### src/rtl/multicycle_controller.sv
// Multi-cycle RV32I sequencing FSM: shared memory port/ALU control and retire counter.
// Build option: define ILLEGAL_TRAP_EN to trap (and flag) unknown opcodes instead of skipping them.
module multicycle_controller #(
  parameter int INSTRET_W = 32
) (
  input  logic                 clk,
  input  logic                 reset,
  input  logic [6:0]           op,
  input  logic [2:0]           funct3,
  input  logic                 zero,
  input  logic                 mem_ready,
  output logic                 pc_write,
  output logic                 adr_src,
  output logic                 mem_write,
  output logic                 ir_write,
  output logic [1:0]           result_src,
  output logic [1:0]           alu_srcA,
  output logic [1:0]           alu_srcB,
  output logic [1:0]           alu_op,
  output logic [2:0]           imm_src,
  output logic                 reg_write,
  output logic                 illegal_instr,
  output logic [INSTRET_W-1:0] instret
);

  typedef enum logic [3:0] {
    FETCH, DECODE, MEMADR, MEMREAD, MEMWB, MEMWRITE,
    EXECR, EXECI, ALUWB, JAL, BRANCH
`ifdef ILLEGAL_TRAP_EN
    , TRAP
`endif
  } state_t;

  state_t state, state_next;
  logic   retire;
  logic   taken;

  assign taken = (funct3 == 3'b000 &&  zero) ||
                 (funct3 == 3'b001 && !zero);

  always_ff @(posedge clk) begin
    if (reset) begin
      state   <= FETCH;
      instret <= '0;
    end else begin
      state <= state_next;
      if (retire) instret <= instret + INSTRET_W'(1);
    end
  end

`ifdef ILLEGAL_TRAP_EN
  always_ff @(posedge clk) begin
    if (reset)                   illegal_instr <= 1'b0;
    else if (state_next == TRAP) illegal_instr <= 1'b1;
  end
`else
  assign illegal_instr = 1'b0;
`endif

  always_comb begin
    state_next = state;
    retire     = 1'b0;
    pc_write   = 1'b0;
    adr_src    = 1'b0;
    mem_write  = 1'b0;
    ir_write   = 1'b0;
    reg_write  = 1'b0;
    result_src = 2'b00;
    alu_srcA   = 2'b00;
    alu_srcB   = 2'b00;
    alu_op     = 2'b00;
    unique case (state)
      FETCH: begin
        alu_srcB   = 2'b10;
        result_src = 2'b10;
        ir_write   = mem_ready;
        pc_write   = mem_ready;
        if (mem_ready) state_next = DECODE;
      end
      DECODE: begin
        alu_srcA = 2'b01;
        alu_srcB = 2'b01;
        unique case (op)
          7'b0000011,
          7'b0100011: state_next = MEMADR;
          7'b0110011: state_next = EXECR;
          7'b0010011: state_next = EXECI;
          7'b1101111: state_next = JAL;
          7'b1100011: state_next = BRANCH;
          default: begin
`ifdef ILLEGAL_TRAP_EN
            state_next = TRAP;
`else
            state_next = FETCH;
            retire     = 1'b1;
`endif
          end
        endcase
      end
      MEMADR: begin
        alu_srcA   = 2'b10;
        alu_srcB   = 2'b01;
        state_next = op[5] ? MEMWRITE : MEMREAD;
      end
      MEMREAD: begin
        adr_src = 1'b1;
        if (mem_ready) state_next = MEMWB;
      end
      MEMWB: begin
        result_src = 2'b01;
        reg_write  = 1'b1;
        state_next = FETCH;
        retire     = 1'b1;
      end
      MEMWRITE: begin
        adr_src   = 1'b1;
        mem_write = 1'b1;
        if (mem_ready) begin
          state_next = FETCH;
          retire     = 1'b1;
        end
      end
      EXECR: begin
        alu_srcA   = 2'b10;
        alu_op     = 2'b10;
        state_next = ALUWB;
      end
      EXECI: begin
        alu_srcA   = 2'b10;
        alu_srcB   = 2'b01;
        alu_op     = 2'b10;
        state_next = ALUWB;
      end
      ALUWB: begin
        reg_write  = 1'b1;
        state_next = FETCH;
        retire     = 1'b1;
      end
      JAL: begin
        alu_srcA   = 2'b01;
        alu_srcB   = 2'b10;
        pc_write   = 1'b1;
        state_next = ALUWB;
      end
      BRANCH: begin
        alu_srcA   = 2'b10;
        alu_op     = 2'b01;
        pc_write   = taken;
        state_next = FETCH;
        retire     = 1'b1;
      end
      default: state_next = state;
    endcase
    // the instruction is abandoned: nothing may be written this cycle
    if (reset) begin
      pc_write  = 1'b0;
      ir_write  = 1'b0;
      mem_write = 1'b0;
      reg_write = 1'b0;
    end
  end

  always_comb begin
    unique case (op)
      7'b0100011: imm_src = 3'b001;
      7'b1100011: imm_src = 3'b010;
      7'b1101111: imm_src = 3'b011;
      default:    imm_src = 3'b000;
    endcase
  end

endmodule
### config.mk
export PLATFORM = asap7
export DESIGN_NAME = multicycle_controller
export DESIGN_NICKNAME = d
export VERILOG_FILES = /design/src/rtl/multicycle_controller.sv
export SDC_FILE = /design/constraint.sdc
export NUM_CORES = 1
export LEC_CHECK = 0
export BUFFER_PORTS_ARGS = -buffer_cell BUFx4_ASAP7_75t_R
export CORE_MARGIN = 1.5
export CORE_UTILIZATION = 56
export CORNER = TC
export CTS_CLUSTER_SIZE = 10
export DETAILED_ROUTE_END_ITERATION = 8
export PLACE_DENSITY = 0.83
export SYNTH_ARGS = -nofsm -noshare
export SYNTH_HDL_FRONTEND = slang
export SYNTH_SLANG_ARGS = --single-unit
### constraint.sdc
# times in ps, capacitances in fF
create_clock -name clk -period 524 [get_ports clk]
set_input_delay 52.4 -clock clk [delete_from_list [all_inputs] [get_ports clk]]
set_output_delay 52.4 -clock clk [all_outputs]
set_load 2 [all_outputs]
### asap7_excerpts/config.mk
# Some lines of asap7/config.mk
# A value set with ?= is a default, which the design's own settings replace.
export DONT_USE_CELLS          = *x1p*_ASAP7* *xp*_ASAP7*
export DONT_USE_CELLS          += SDF* ICG*
export IO_PLACER_H             ?= M4
export IO_PLACER_V             ?= M5
export MIN_ROUTING_LAYER       ?= M2
export MIN_CLK_ROUTING_LAYER   ?= M4
export MAX_ROUTING_LAYER       ?= M7
### asap7_excerpts/tech.lef
# Some lines of asap7/lef/asap7_tech_1x_201209.lef
LAYER M1
  TYPE ROUTING ;
  DIRECTION VERTICAL ;
  PITCH 0.036 ;
  WIDTH 0.018 ;
END M1
LAYER M2
  TYPE ROUTING ;
  DIRECTION HORIZONTAL ;
  WIDTH 0.018 ;
  PITCH 0.045 0.036 ;
END M2
LAYER M3
  TYPE ROUTING ;
  DIRECTION VERTICAL ;
  PITCH 0.036 ;
  WIDTH 0.018 ;
END M3
LAYER M4
  TYPE ROUTING ;
  DIRECTION HORIZONTAL ;
  PITCH 0.048 ;
  WIDTH 0.024 ;
END M4
LAYER M5
  TYPE ROUTING ;
  DIRECTION VERTICAL ;
  PITCH 0.048 ;
  WIDTH 0.024 ;
END M5
LAYER M6
  TYPE ROUTING ;
  DIRECTION HORIZONTAL ;
  PITCH 0.064 ;
  WIDTH 0.032 ;
END M6
LAYER M7
  TYPE ROUTING ;
  DIRECTION VERTICAL ;
  PITCH 0.064 ;
  WIDTH 0.032 ;
  TYPE ROUTING ;
  DIRECTION VERTICAL ;
END M7
# Some lines of asap7/lef/asap7sc7p5t_28_R_1x_220121a.lef
SITE asap7sc7p5t
  CLASS CORE ;
  SIZE 0.054 BY 0.270 ;
END asap7sc7p5t
### asap7_excerpts/setRC.tcl
# Some lines of asap7/setRC.tcl
# Resistance in kohm and capacitance in fF, per um of wire. Final timing uses extracted values instead.
set_layer_rc -layer M2 -resistance 4.62311E-02 -capacitance 1.84542E-01
set_layer_rc -layer M3 -resistance 3.63251E-02 -capacitance 1.53955E-01
set_layer_rc -layer M4 -resistance 2.03083E-02 -capacitance 1.89434E-01
set_layer_rc -layer M5 -resistance 1.93005E-02 -capacitance 1.71593E-01
set_layer_rc -layer M6 -resistance 1.18619E-02 -capacitance 1.76146E-01
set_layer_rc -layer M7 -resistance 1.25311E-02 -capacitance 1.47030E-01
set_wire_rc -signal -resistance 3.23151E-02 -capacitance 1.73323E-01
set_wire_rc -clock -resistance 5.13971E-02 -capacitance 1.44549E-01
### asap7_excerpts/cells.lib
/* An excerpt, not the whole library; the values are those that the flow read. It holds, for a
   selection of cell families, the type with the most total area after synthesis of the first run.
   It also covers part of the worst setup path after synthesis of the first run. Some of that path's
   arcs have their delay table, with only the index points near the path's slews and loads. All
   files have the units and conditions of the first. Other cells, attributes and tables are omitted.
   */
/* asap7/lib/NLDM/asap7sc7p5t_AO_RVT_TT_nldm_211120.lib.gz */
library (asap7sc7p5t_AO_RVT_TT_nldm_211120) {
  delay_model : table_lookup;
  capacitive_load_unit (1,ff);
  leakage_power_unit : "1pW";
  time_unit : "1ps";
  voltage_unit : "1V";
  nom_temperature : 25;
  nom_voltage : 0.7;
  operating_conditions (PVT_0P7V_25C) {
    process : 1;
    temperature : 25;
    voltage : 0.7;
  }
  cell (AO21x1_ASAP7_75t_R) {
    area : 0.08748;
    leakage_power () {
      value : 121.333;
    }
    pin (Y) {
      direction : output;
      function : "(A1 * A2) + (B)";
    }
    pin (A1) {
      direction : input;
      capacitance : 0.556025;
    }
    pin (A2) {
      direction : input;
      capacitance : 0.57002;
    }
    pin (B) {
      direction : input;
      capacitance : 0.570737;
    }
  }
}
/* asap7/lib/NLDM/asap7sc7p5t_INVBUF_RVT_TT_nldm_220122.lib.gz */
library (asap7sc7p5t_INVBUF_RVT_TT_nldm_211120) {
  cell (INVx1_ASAP7_75t_R) {
    area : 0.04374;
    leakage_power () {
      value : 51.1588;
    }
    pin (Y) {
      direction : output;
      function : "!A";
    }
    pin (A) {
      direction : input;
      capacitance : 0.619928;
    }
  }
}
/* asap7/lib/NLDM/asap7sc7p5t_SEQ_RVT_TT_nldm_220123.lib */
library (asap7sc7p5t_SEQ_RVT_TT_nldm_220123) {
  lu_table_template (delay_template_7x7) {
    variable_1 : input_net_transition;
    variable_2 : total_output_net_capacitance;
  }
  cell (DFFHQNx1_ASAP7_75t_R) {
    area : 0.2916;
    leakage_power () {
      value : 229.737;
    }
    pin (QN) {
      direction : output;
      function : "IQN";
      timing () {
        related_pin : "CLK";
        timing_sense : non_unate;
        timing_type : rising_edge;
        cell_fall (delay_template_7x7) {
          index_1 ("5, 10");
          index_2 ("0.72, 1.44, 2.88, 5.76");
          values ( \
            "45.3965, 50.6291, 58.9449, 71.3712", \
            "47.1353, 52.3665, 60.6831, 73.1098" \
          );
        }
      }
    }
    pin (CLK) {
      direction : input;
      capacitance : 0.474736;
    }
    pin (D) {
      direction : input;
      capacitance : 0.558822;
    }
    ff (IQN,IQNN) {
      clocked_on : "CLK";
      next_state : "!D";
    }
  }
}
/* asap7/lib/NLDM/asap7sc7p5t_SIMPLE_RVT_TT_nldm_211120.lib.gz */
library (asap7sc7p5t_SIMPLE_RVT_TT_nldm_211120) {
  lu_table_template (delay_template_7x7_x1) {
    variable_1 : input_net_transition;
    variable_2 : total_output_net_capacitance;
  }
  cell (NAND2x1_ASAP7_75t_R) {
    area : 0.08748;
    pin (Y) {
      direction : output;
      function : "(!A) + (!B)";
      timing () {
        related_pin : "B";
        timing_sense : negative_unate;
        timing_type : combinational;
        cell_rise (delay_template_7x7_x1) {
          index_1 ("5, 10, 20");
          index_2 ("0.72, 1.44");
          values ( \
            "8.419, 11.4826", \
            "10.162, 13.1686", \
            "13.3084, 16.7799" \
          );
        }
      }
    }
    pin (A) {
      direction : input;
      capacitance : 0.990183;
    }
    pin (B) {
      direction : input;
      capacitance : 0.990331;
    }
  }
  cell (OR3x1_ASAP7_75t_R) {
    area : 0.08748;
    leakage_power () {
      value : 98.7865;
    }
    pin (Y) {
      direction : output;
      function : "(A) + (B) + (C)";
    }
    pin (A) {
      direction : input;
      capacitance : 0.591509;
    }
    pin (B) {
      direction : input;
      capacitance : 0.553062;
    }
    pin (C) {
      direction : input;
      capacitance : 0.553348;
    }
  }
  cell (OR4x1_ASAP7_75t_R) {
    area : 0.10206;
    pin (Y) {
      direction : output;
      function : "(A) + (B) + (C) + (D)";
      timing () {
        related_pin : "A";
        timing_sense : positive_unate;
        timing_type : combinational;
        cell_fall (delay_template_7x7_x1) {
          index_1 ("20, 40");
          index_2 ("2.88, 5.76");
          values ( \
            "45.5377, 56.5837", \
            "51.1899, 62.2446" \
          );
        }
      }
      timing () {
        related_pin : "D";
        timing_sense : positive_unate;
        timing_type : combinational;
        cell_fall (delay_template_7x7_x1) {
          index_1 ("10, 20");
          index_2 ("0.72, 1.44");
          values ( \
            "37.6846, 41.7428", \
            "39.549, 43.6281" \
          );
        }
      }
    }
    pin (A) {
      direction : input;
      capacitance : 0.596175;
    }
    pin (B) {
      direction : input;
      capacitance : 0.551855;
    }
    pin (C) {
      direction : input;
      capacitance : 0.547777;
    }
    pin (D) {
      direction : input;
      capacitance : 0.567232;
    }
  }
  cell (OR4x2_ASAP7_75t_R) {
    area : 0.11664;
    pin (Y) {
      direction : output;
      function : "(A) + (B) + (C) + (D)";
      timing () {
        related_pin : "C";
        timing_sense : positive_unate;
        timing_type : combinational;
        cell_fall (delay_template_7x7_x1) {
          index_1 ("10, 20, 40");
          index_2 ("2.88, 5.76");
          values ( \
            "50.5605, 57.9563", \
            "52.5477, 59.9689", \
            "56.399, 63.8025" \
          );
        }
      }
    }
    pin (A) {
      direction : input;
      capacitance : 0.594252;
    }
    pin (B) {
      direction : input;
      capacitance : 0.551577;
    }
    pin (C) {
      direction : input;
      capacitance : 0.548324;
    }
    pin (D) {
      direction : input;
      capacitance : 0.565738;
    }
  }
  cell (OR5x1_ASAP7_75t_R) {
    area : 0.11664;
    pin (Y) {
      direction : output;
      function : "(A) + (B) + (C) + (D) + (E)";
      timing () {
        related_pin : "D";
        timing_sense : positive_unate;
        timing_type : combinational;
        cell_fall (delay_template_7x7_x1) {
          index_1 ("20, 40");
          index_2 ("0.72, 1.44, 2.88");
          values ( \
            "47.8468, 52.3726, 59.6515", \
            "51.3961, 55.9351, 63.1926" \
          );
        }
      }
    }
    pin (A) {
      direction : input;
      capacitance : 0.516661;
    }
    pin (B) {
      direction : input;
      capacitance : 0.469667;
    }
    pin (C) {
      direction : input;
      capacitance : 0.468006;
    }
    pin (D) {
      direction : input;
      capacitance : 0.468636;
    }
    pin (E) {
      direction : input;
      capacitance : 0.505944;
    }
  }
}
### Word level (Yosys, flattened, before mapping)

Cells that the tools add are included.

| word-level totals | value |
|---|---|
| flip-flop bits (word level) | 36 |
| latch bits | 0 |
| memory bits (writable) | 0 |
| memory bits (read-only) | 0 |
| input port bits | 14 |
| output and inout bits | 49 |
| word-level logic and storage cells | 65 |
| memories kept | 0 |

| cells by class | value |
|---|---|
| add/subtract/negate cells | 1 |
| multiply operators | 0 |
| div/mod/pow operators | 0 |
| $lt $le $gt $ge | 0 |
| equal/unequal tests | 20 |
| shift-type cells | 0 |
| mux-type cells | 23 |
| bitwise logic cells | 0 |
| reductions and logical operators | 19 |

Operators with widths:

| operator | number |
|---|---|
| adder 32 x 1 -> 32 bit (second input constant) | 1 |
| one-hot mux 4 bit (7 select lines) | 1 |
| one-hot mux 4 bit (5 select lines) | 1 |
| equality test 4 x 3 -> 1 bit (second input constant) | 4 |
| one-hot mux 2 bit (2 select lines) | 4 |
| equality test 7 x 6 -> 1 bit (second input constant) | 2 |
| equality test 7 bit (second input constant) | 2 |
| equality test 4 bit (second input constant) | 3 |
| two-way mux 4 bit | 3 |
| OR reduction 2 bit | 6 |
| two-way mux 1 bit | 10 |
| OR reduction 3 bit | 3 |
| equality test 4 x 2 -> 1 bit (second input constant) | 2 |
| equality test 7 x 2 -> 1 bit (second input constant) | 1 |
| equality test 7 x 5 -> 1 bit (second input constant) | 1 |
| nonzero test 7 bit | 1 |
| != test 2 bit (second input constant) | 3 |
| one-hot mux 1 bit (3 select lines) | 2 |
| one-hot mux 2 bit (3 select lines) | 1 |
| OR reduction 6 bit | 1 |
| equality test 4 x 1 -> 1 bit (second input constant) | 1 |
| logical NOT 4 bit | 1 |
| AND reduction 4 bit | 1 |
| OR reduction 4 bit | 1 |
| other kinds (6) | 7 |

### Logic depth before layout (Yosys ltp)

Gate-level depths: netlist of the first run.

| logic depth | value |
|---|---|
| depth in word-level cells | 5 |
| depth in mapped cells | 8 |

### Least setup slack after synthesis of the first run

Ideal clock, no wire load.

| timing path | value |
|---|---|
| kind | reg2reg |
| from | register instret[6] |
| to | register instret[31] |
| arrival time | 308.6 ps |
| required time | 503.4 ps |
| slack | 194.9 ps |
| cell stages (with the launch flop) | 7 |
| path buffers | 0 |
| cell sequence | DFFHQNx1 > OR5x1 > OR4x2 > OR4x1 > OR3x1 > OR4x1 > NAND2x1 |

| on the way | value |
|---|---|
| word-level cells in the longest chain between the ends | 1 |

Ends and longest elaborated chain:

| item | RTL line | RTL |
|---|---|---|
| start, declared | 23 | `output logic [INSTRET_W-1:0] instret` |
| start signal, assigned | 47 | `if (retire) instret <= instret + INSTRET_W'(1);` |
| adder 32 x 1 -> 32 bit | 47 |  |

Every way passes these cells.
A chain may end at the register's enable or synchronous reset.

### Worst setup path after layout of the first run

| timing path | value |
|---|---|
| from | register state[1] |
| to | register instret[10] |

| on the way | value |
|---|---|
| word-level cells in the longest chain between the ends | 3 |
| elaborated cells between the ends (all ways) | 7 |

Ends and longest elaborated chain:

| item | RTL line | RTL |
|---|---|---|
| start, declared | 34 | `state_t state, state_next;` |
| start signal, assigned | 46 | `state <= state_next;` |
| equality test 4 bit or equality test 4 x 3 -> 1 bit (tied branches) | 72 | `unique case (state)` |
| OR reduction 3 bit (no line) | n/a |  |
| one-hot mux 1 bit (3 select lines) * | 72 |  |

Every way passes the cells marked *; elsewhere a longest branch is shown, timed or not.

### Use of the excerpt's cells after synthesis of the first run

Instances and area:

| cell type | number | area of all instances (um^2) |
|---|---|---|
| DFFHQNx1 | 36 | 10.498 |
| AO21x1 | 28 | 2.449 |
| OR3x1 | 26 | 2.274 |
| OR4x1 | 20 | 2.041 |
| INVx1 | 43 | 1.881 |
| OR5x1 | 5 | 0.583 |
| NAND2x1 | 5 | 0.437 |
| OR4x2 | 1 | 0.117 |
| other types (20) | 138 | 14.463 |
| all cells | 302 | 34.744 |

### Slew, load and delay along the worst setup path after synthesis of the first run

Ideal clock, no wire load.

| start of the path | value |
|---|---|
| kind | reg2reg |
| launch clock arrival | 0.0 ps |

Arcs:

| cell type | timing arc | transitions | input transition (ps) | load capacitance (fF) | arc delay (ps) |
|---|---|---|---|---|---|
| DFFHQNx1 | CLK->QN | rise->fall | 0.0 | 2.79 | 56.7 |
| OR5x1 | D->Y | fall->fall | 34.3 | 1.62 | 55.8 |
| OR4x2 | C->Y | fall->fall | 22.9 | 4.78 | 58.0 |
| OR4x1 | A->Y | fall->fall | 29.2 | 3.13 | 49.1 |
| OR3x1 | C->Y | fall->fall | 30.4 | 1.52 | 37.0 |
| OR4x1 | D->Y | fall->fall | 17.6 | 0.99 | 40.6 |
| NAND2x1 | B->Y | fall->rise | 16.1 | 0.56 | 11.3 |

| end of the path | value |
|---|---|
| arrival time | 308.6 ps |
| required time | 503.4 ps |
| slack | 194.9 ps |

==> results of run 1 <==
[worst max-delay path, stage by stage (launching register included)]
cell and delay, ps:
DFFHQNx1 95, INVx1 48, OR4x1 46, AO21x1 62, AND2x2 78, OR5x1 60
AOI21x1 13
[kinds of logic after synthesis]
logic type | Yosys count
compound gates | 68
buf+inv | 62
simple gates | 122
xor+xnor | 13
other cells | 1
flops | 36
[how the worst max path moves through the flow]
stage,depth (start not counted),end,start
4_1_cts,6,instret[10],state[1]
3_5_place_dp,6,instret[10],state[1]
2_1_floorplan,6,instret[31],instret[6]
5_1_grt,6,instret[10],state[1]
6_report,6,instret[10],state[1]
3_3_place_gp,6,instret[10],state[1]
[per-stage QoR]
step,utilization,worst slack (ps)
finish,0.714,105
global route,0.714,92.1
CTS,0.714,108
detailed placement,0.699,112
global placement,0.699,119
floorplan,-,195
[layer usage]
layer	part of all wire	track usage	up-vias
M7	0	0	-
M6	0	0	0
M5	0.033	0.0233	0
M4	0.11	0.0326	35
M3	0.49	0.146	195
M2	0.37	0.153	1503
M1	-	-	1157
[power by group through the flow]
| stage | clock network, mW | registers [mW] | logic (mW) |
|---|---|---|---|
| final | 0.0564 | 0.0918 | 0.0956 |
| after floorplan | 0 | 0.0935 | 0.0807 |
| after CTS | 0.0571 | 0.0917 | 0.0956 |
| after detailed placement | 0 | 0.0955 | 0.0954 |
| after global routing | 0.0591 | 0.0920 | 0.0997 |
| after global placement | 0 | 0.0955 | 0.0949 |
[registers in the layout, indices dropped and copies added, names as in the netlist]
register / count
state: 4
instret: 32
[cell type report]
class | instances | area (um2)
Inverter | 43 | 1.88
Fill cell | 354 | 16.9
Tap cell | 56 | 1.63
Sequential cell | 36 | 10.5
Timing Repair Buffer | 63 | 6.39
Tie cell | 2 | 0.0875
Clock inverter | 1 | 0.102
Multi-Input combinational cell | 203 | 20.9
Clock buffer | 7 | 0.773
[cell usage in the layout, fill, tap and decap left out]
cell,n
BUFx4,60
INVx1,43
DFFHQNx1,36
AO21x1,28
OR3x1,26
AND3x1,21
OR4x1,20
AND2x2,17
OAI21x1,12
XNOR2x2,11
OA211x2,10
AOI21x1,9
OR2x2,8
AND4x1,7
NOR2x1,6
OA21x2,5
OR5x1,5
NAND2x1,5
BUFx2,5
AND5x1,3
BUFx3,3
XOR2x2,2
NOR3x1,2
AOI211x1,2
TIELOx1,2
BUFx10,2
AO32x1,1
OR4x2,1
NAND3x1,1
AO31x2,1
INVx5,1
[Yosys cell counts (5+ instances only)]
| cell type | number |
|---|---|
| OA21x2 | 5 |
| AO21x1 | 28 |
| AND2x2 | 17 |
| OA211x2 | 10 |
| AND3x1 | 21 |
| OR3x1 | 26 |
| BUFx2 | 17 |
| OAI21x1 | 12 |
| NOR2x1 | 6 |
| INVx1 | 43 |
| AOI21x1 | 9 |
| OR5x1 | 5 |
| XNOR2x2 | 11 |
| NAND2x1 | 5 |
| OR2x2 | 8 |
| OR4x1 | 20 |
| DFFHQNx1 | 36 |
| AND4x1 | 7 |
==> impl_results.md, run 1 <==
* Net Sw Frac at 0.366
* Power consumption at 0.244 mW
* Clk sink count at 36
* Worst r2r src: state[1]
* Total number of vias at 2890
* Simple-gate share of the synthesized area at 0.332
* Die area at 118 um2
* Hold_sp: reset
* Seq pwr share at 0.377
* Final Hold Viols at 0
* Non-filler cells, final at 411
* Final setup vio count at 0
* M2 wire length at 271 um
* Area Overhead vs Synth at 21.7%
* Cell area power density at 5770 nW/um2
* Adder-cell share of the synthesized area at 0
* Largest net degree at the start of global routing at 28
* HPWL after detailed placement at 566 um
* Flops & latches, synth at 36
* Post-synth top area share at 0.302
* Routed wire per std cell at 1.77 um
* Global route overflow at 0
* Slew Limit Headroom at 0.641
* WL M4 at 78 um
* Core ar. at 59.2 um2
* Logic pwr share at 0.392
* P_leak at 43.6 nW
* Post-synthesis xor/xnor area fraction at 0.0600
* Vias in the first global route at 2647
* Slew Limit Fails at 0
* Hold path endpoint: state[0]
* Setup Skew at 6.56 ps
* Yosys cell types at 28
* Initial Util at 0.587
* Min-Delay Path Depth at 2
* Main area contributors after synthesis: DFFHQNx1 30%, AO21x1 7.0%, OR3x1 6.5%, OR4x1 5.9%, INVx1 5.4%
* RePlAce Congestion at 0.538
* RSZ-0062 raised after global routing: no
* Post-CTS resize count at 0
* M3 wire length at 354 um
* PortBufs at 60
* Ant. Diodes at 0
* Compound-gate portion of the synthesized area at 0.209
* Hold WC Path Type: primary input to flop
* # hold bufs at CTS at 0
* Crit Path Category: flop to flop
* Worst Reg2Reg Path Length in Cells at 6
* Ys Warns at 1
* Crit path capture type: flop
* Fin Hold WS at 20.4 ps
* Num CTS Buffers at 5
* Clock Path Buffers at 2
* Post-DP Area at 41.4 um2
* Setup Fix Bufs, Post-CTS at 0
* Cells after DPL at 403
* Int Pwr at 0.154 mW
* R2r setup slk at 105 ps
* Fmax at 2390 MHz
* Die W at 10.9 um
* Total track usage at 0.0730
* WP data arrival at 458 ps
* Critical path peak fanout at 27
* Htree depth at 2
* Reg2reg end: instret[10]
* Io pins at 63
* Worst setup SP type: flop
* First-pass GRT wire length at 1.18 mm
* Post-synthesis sequential area ratio at 0.302
* Biggest area consumer among synthesized cells: DFFHQNx1
* FFs w/ async S/R, synth at 0
* Share of cells above drive strength 1 at 0.355
* Post-route design area at 42.3 um2
* DRT iter0 DRCs at 80
* Worst EP required at 563 ps
* DRT Pass-1 Iters at 4
* Die H at 10.9 um
* Clk root buf: BUFx2
* Post-Synthesis Cells at 302
* Net Switching at 0.0892 mW
* Core Rows at 28
* Period utilization at 0.800
* Min cycle time layout at 419 ps
* Largest family of logic cells by synthesized area: simple AND/OR/NAND/NOR gates
* Status: completed
* Worst skew pair latency at 55 ps
* Clock transition at path regs at 40 ps
* Max-cap violations at 0
* Number of remaining DRC errors at 0
* Drt total wl at 729 um
* Syn Std Cell Area at 34.7 um2
* Mean Syn Cell Area at 0.115 um2
* CTS tree: done
* Setup_tns at 0 ps
* Clock share of power at 0.231
* Fin nets at 368
* Top FF cell, synth: DFFHQNx1
* Peak supply drop at 1.81 mV
* Vias per std cell at 7.03
* Measured slew at the worst slew-check pin at 115 ps
* Final ANT Viol Nets at 0
(Power assumes the default switching activity.)
==> run 2, diff against run 1 <==
--- a/config.mk
+++ b/config.mk
@@ -5,13 +5,14 @@
 export SDC_FILE = /design/constraint.sdc
 export NUM_CORES = 1
 export LEC_CHECK = 0
+export ABC_AREA = 1
 export BUFFER_PORTS_ARGS = -buffer_cell BUFx4_ASAP7_75t_R
 export CORE_MARGIN = 1.5
 export CORE_UTILIZATION = 56
 export CORNER = TC
 export CTS_CLUSTER_SIZE = 10
 export DETAILED_ROUTE_END_ITERATION = 8
-export PLACE_DENSITY = 0.83
+export PLACE_DENSITY = 0.8
 export SYNTH_ARGS = -nofsm -noshare
 export SYNTH_HDL_FRONTEND = slang
 export SYNTH_SLANG_ARGS = --single-unit
==> constraint.sdc (replaced) <==
# times in ps, capacitances in fF
create_clock -name clk -period 390 [get_ports clk]
set_input_delay 39 -clock clk [delete_from_list [all_inputs] [get_ports clk]]
set_output_delay 39 -clock clk [all_outputs]
set_load 2 [all_outputs]
==> run 2 against run 1 <==
First-iteration DRC count is 46% lower. Via count is 25% higher. Non-clock buffer count is 1 lower. Critical path depth is 1 higher. Sequential power is 22% higher. Core utilization is 5.1 points lower.
==> impl_results.md, run 2 <==
* Status: completed (unchanged)
* Setup Skew at 4.92 ps (was 6.56 ps)
* Max-cap violations at 0 (unchanged)
* Syn Std Cell Area at 49.6 um2 (was 34.7 um2)
* Cell area power density at 4110 nW/um2 (was 5770 nW/um2)
* Most common cell in the netlist: NAND2x1 (was INVx1)
* Slew Limit Fails at 0 (unchanged)
* Clk root buf: BUFx2 (unchanged)
* WP data arrival at 302 ps (was 458 ps)
* Fin nets at 517 (was 368)
* Critical path cell sequence: INVx3 > NOR2x2 > AND2x2 > INVx1 > AND2x2 > AOI21x1 > BUFx4 (was INVx1 > OR4x1 > AO21x1 > AND2x2 > OR5x1 > AOI21x1)
* Crit Path Category: flop to primary output (was flop to flop)
* Post-synth top area share at 0.212 (was 0.302)
* Total track usage at 0.0797 (was 0.0730)
* Number of remaining DRC errors at 0 (unchanged)
* Bufs and invs on worst path at 3 (was 1)
* Min cycle time layout at 341 ps
* Largest net degree at the start of global routing at 40 (was 28)
* Final ANT Viol Nets at 0 (unchanged)
* CP most frequent cell: AND2x2
* Delay-heaviest family, CP: flip-flops (was simple AND/OR/NAND/NOR gates)
* Clk sink count at 36 (unchanged)
* M3 wire length at 494 um (was 354 um)
* Commonest cells after routing, fill and taps aside: 110 x NAND2x1, 75 x NOR2x1, 60 x BUFx4, 52 x AOI21x1, 50 x INVx1 (was 60 x BUFx4, 43 x INVx1, 36 x DFFHQNx1, 28 x AO21x1, 26 x OR3x1)
* Commonest non-fill, non-tap cell in the layout: NAND2x1 (was BUFx4)
* CP max-delay cell: DFFHQNx1 (unchanged)
* WL M4 at 83 um (was 78 um)
* RSZ-0062 raised after global routing: no (unchanged)
* Post-CTS resize count at 0 (unchanged)
* Setup Fix Bufs, Post-CTS at 0 (unchanged)
* Drt total wl at 975 um (was 729 um)
* Io pins at 63 (unchanged)
* Core ar. at 86.3 um2 (was 59.2 um2)
* FFs w/ async S/R, synth at 0 (unchanged)
* Clock Path Buffers at 2 (unchanged)
* Die H at 12.4 um (was 10.9 um)
* Area Overhead vs Synth at 15.4% (was 21.7%)
* Worst setup SP type: flop (unchanged)
* Hold WC Path Type: primary input to flop (unchanged)
* Flops & latches, synth at 36 (unchanged)
* Ant. Diodes at 0 (unchanged)
* # hold bufs at CTS at 0 (unchanged)
* Share of cells above drive strength 1 at 0.246 (was 0.355)
* DRT iter0 DRCs at 43 (was 80)
* RePlAce Congestion at 0.544 (was 0.538)
* Routed wire per std cell at 1.70 um (was 1.77 um)
* Die W at 12.4 um (was 10.9 um)
* DRT Pass-1 Iters at 4 (unchanged)
* Global route overflow at 0 (unchanged)
* Yosys cell types at 28 (unchanged)
* Worst path max stage delay at 91 ps (was 95 ps)
* Fmax at 2930 MHz
* P_leak at 52.1 nW (was 43.6 nW)
* Top FF cell, synth: DFFHQNx1 (unchanged)
* Setup_tns at 0 ps (unchanged)
* Biggest area consumer among synthesized cells: DFFHQNx1 (unchanged)
* PortBufs at 60 (unchanged)
* Slew Limit Headroom at 0.514 (was 0.641)
* Top reg by flops: instret (unchanged)
* Post-synthesis sequential area ratio at 0.212 (was 0.302)
* Largest registers: instret x32, state x4 (unchanged)
* Synth cell count leaders: 110 x NAND2x1, 75 x NOR2x1, 52 x AOI21x1, 50 x INVx1, 36 x DFFHQNx1 (was 43 x INVx1, 36 x DFFHQNx1, 28 x AO21x1, 26 x OR3x1, 21 x AND3x1)
* Initial Util at 0.575 (was 0.587)
* Vias in the first global route at 3656 (was 2647)
* Mean Syn Cell Area at 0.110 um2 (was 0.115 um2)
* Core Rows at 34 (was 28)
* Vias per std cell at 6.31 (was 7.03)
* Worst EP required at 351 ps (was 563 ps)
* Final Hold Viols at 0 (unchanged)
* Total number of vias at 3610 (was 2890)
* M2 wire length at 367 um (was 271 um)
* Die area at 154 um2 (was 118 um2)
* Htree depth at 2 (unchanged)
* First-pass GRT wire length at 1.62 mm (was 1.18 mm)
* Power consumption at 0.235 mW (was 0.244 mW)
* Post-Synthesis Cells at 449 (was 302)
* Peak supply drop at 1.46 mV (was 1.81 mV)
* HPWL after detailed placement at 804 um (was 566 um)
* Clock transition at path regs at 35 ps (was 40 ps)
* Crit path capture type: primary output (was flop)
* Main area contributors after synthesis: DFFHQNx1 21%, NAND2x1 19%, NOR2x1 13%, AOI21x1 12%, NOR3x1 5.2% (was DFFHQNx1 30%, AO21x1 7.0%, OR3x1 6.5%, OR4x1 5.9%, INVx1 5.4%)
* Max reg flops at 32 (unchanged)
* Final setup vio count at 0 (unchanged)
* Worst skew pair latency at 54 ps (was 55 ps)
* CTS tree: done (unchanged)
* Num CTS Buffers at 5 (unchanged)
* Critical path peak fanout at 8 (was 27)
* Measured slew at the worst slew-check pin at 155 ps (was 115 ps)
* Ys Warns at 1 (unchanged)
* Period utilization at 0.875
## run 2: cell types whose count changed after synthesis, sizes merged, moves of 20 or more
cell   change
AO21      -24
AOI21     +43
NOR2      +70
OR3       -25
OR4       -20
NAND2    +108
## run 2: through the flow
| stage | area, um2 | setup slack [ps] | utilization | instances | hold slack [ps] |
|---|---|---|---|---|---|
| detailed placement | 56.3 | 65.6 | 0.653 | 564 | 76.5 |
| CTS | 57.2 | 50.9 | 0.663 | 572 | 23.6 |
| finish | 57.2 | 48.8 | 0.663 | 572 | 25.0 |
| global placement | 56.3 | 69.4 | 0.653 | 564 | 74.8 |
| global route | 57.2 | 37.8 | 0.663 | 572 | 22.5 |
| floorplan | 49.6 | 113 | - | 450 | 59.6 |
## run 2: final cells by class
class                   instances  area (um2)
multi-input cells             342        35.0
fillers                       510        29.0
flip-flops and latches         36        10.5
repair buffers                 62        6.30
inverters                      54        2.45
well taps                      68        1.98
clock buffers                   8       0.889
tie cells                       2      0.0875
## run 2: worst reg2reg max path, delay by kind of cell, from the launching register on
kind | cells | stage delay [ps]
buffers and inverters | 2 | 83
DFF | 1 | 91
and+or+nand+nor | 6 | 133
AOI/OAI and AO/OA | 1 | 16
## run 2: routing by layer
layer,global-route usage,vias up,share of wire
M2,0.171,1896,0.38
M6,0,0,0
M7,0,-,0
M3,0.172,165,0.51
M1,-,1500,-
M4,0.0241,49,0.085
M5,0.0164,0,0.030
## run 2: worst paths after layout
check	from	end	slack [ps]	cells past startpoint
worst min-delay path	mem_ready	state[1]	25	4
worst max register to register	state[1]	instret[1]	52	9
worst max-delay path	state[1]	pc_write	49	7
worst min register to register	instret[31]	instret[31]	74	3
## run 2: kinds of logic (layout without fill, tap and decap cells)
logic type	Yosys count	in the layout	share of synthesized area
AND/OR/NAND/NOR	240	240	0.452
other	1	2	0.000882
buffers and inverters	70	124	0.0814
XOR/XNOR	17	17	0.0550
flip-flops	36	36	0.212
AO/OA/AOI/OAI	85	85	0.199
## run 2: power by group
| group | total (mW) | switching, mW | internal [mW] |
|---|---|---|---|
| combinational | 0.0445 | 0.0298 | 0.0146 |
| clock | 0.0782 | 0.0391 | 0.0391 |
| sequential | 0.112 | 0.00242 | 0.110 |
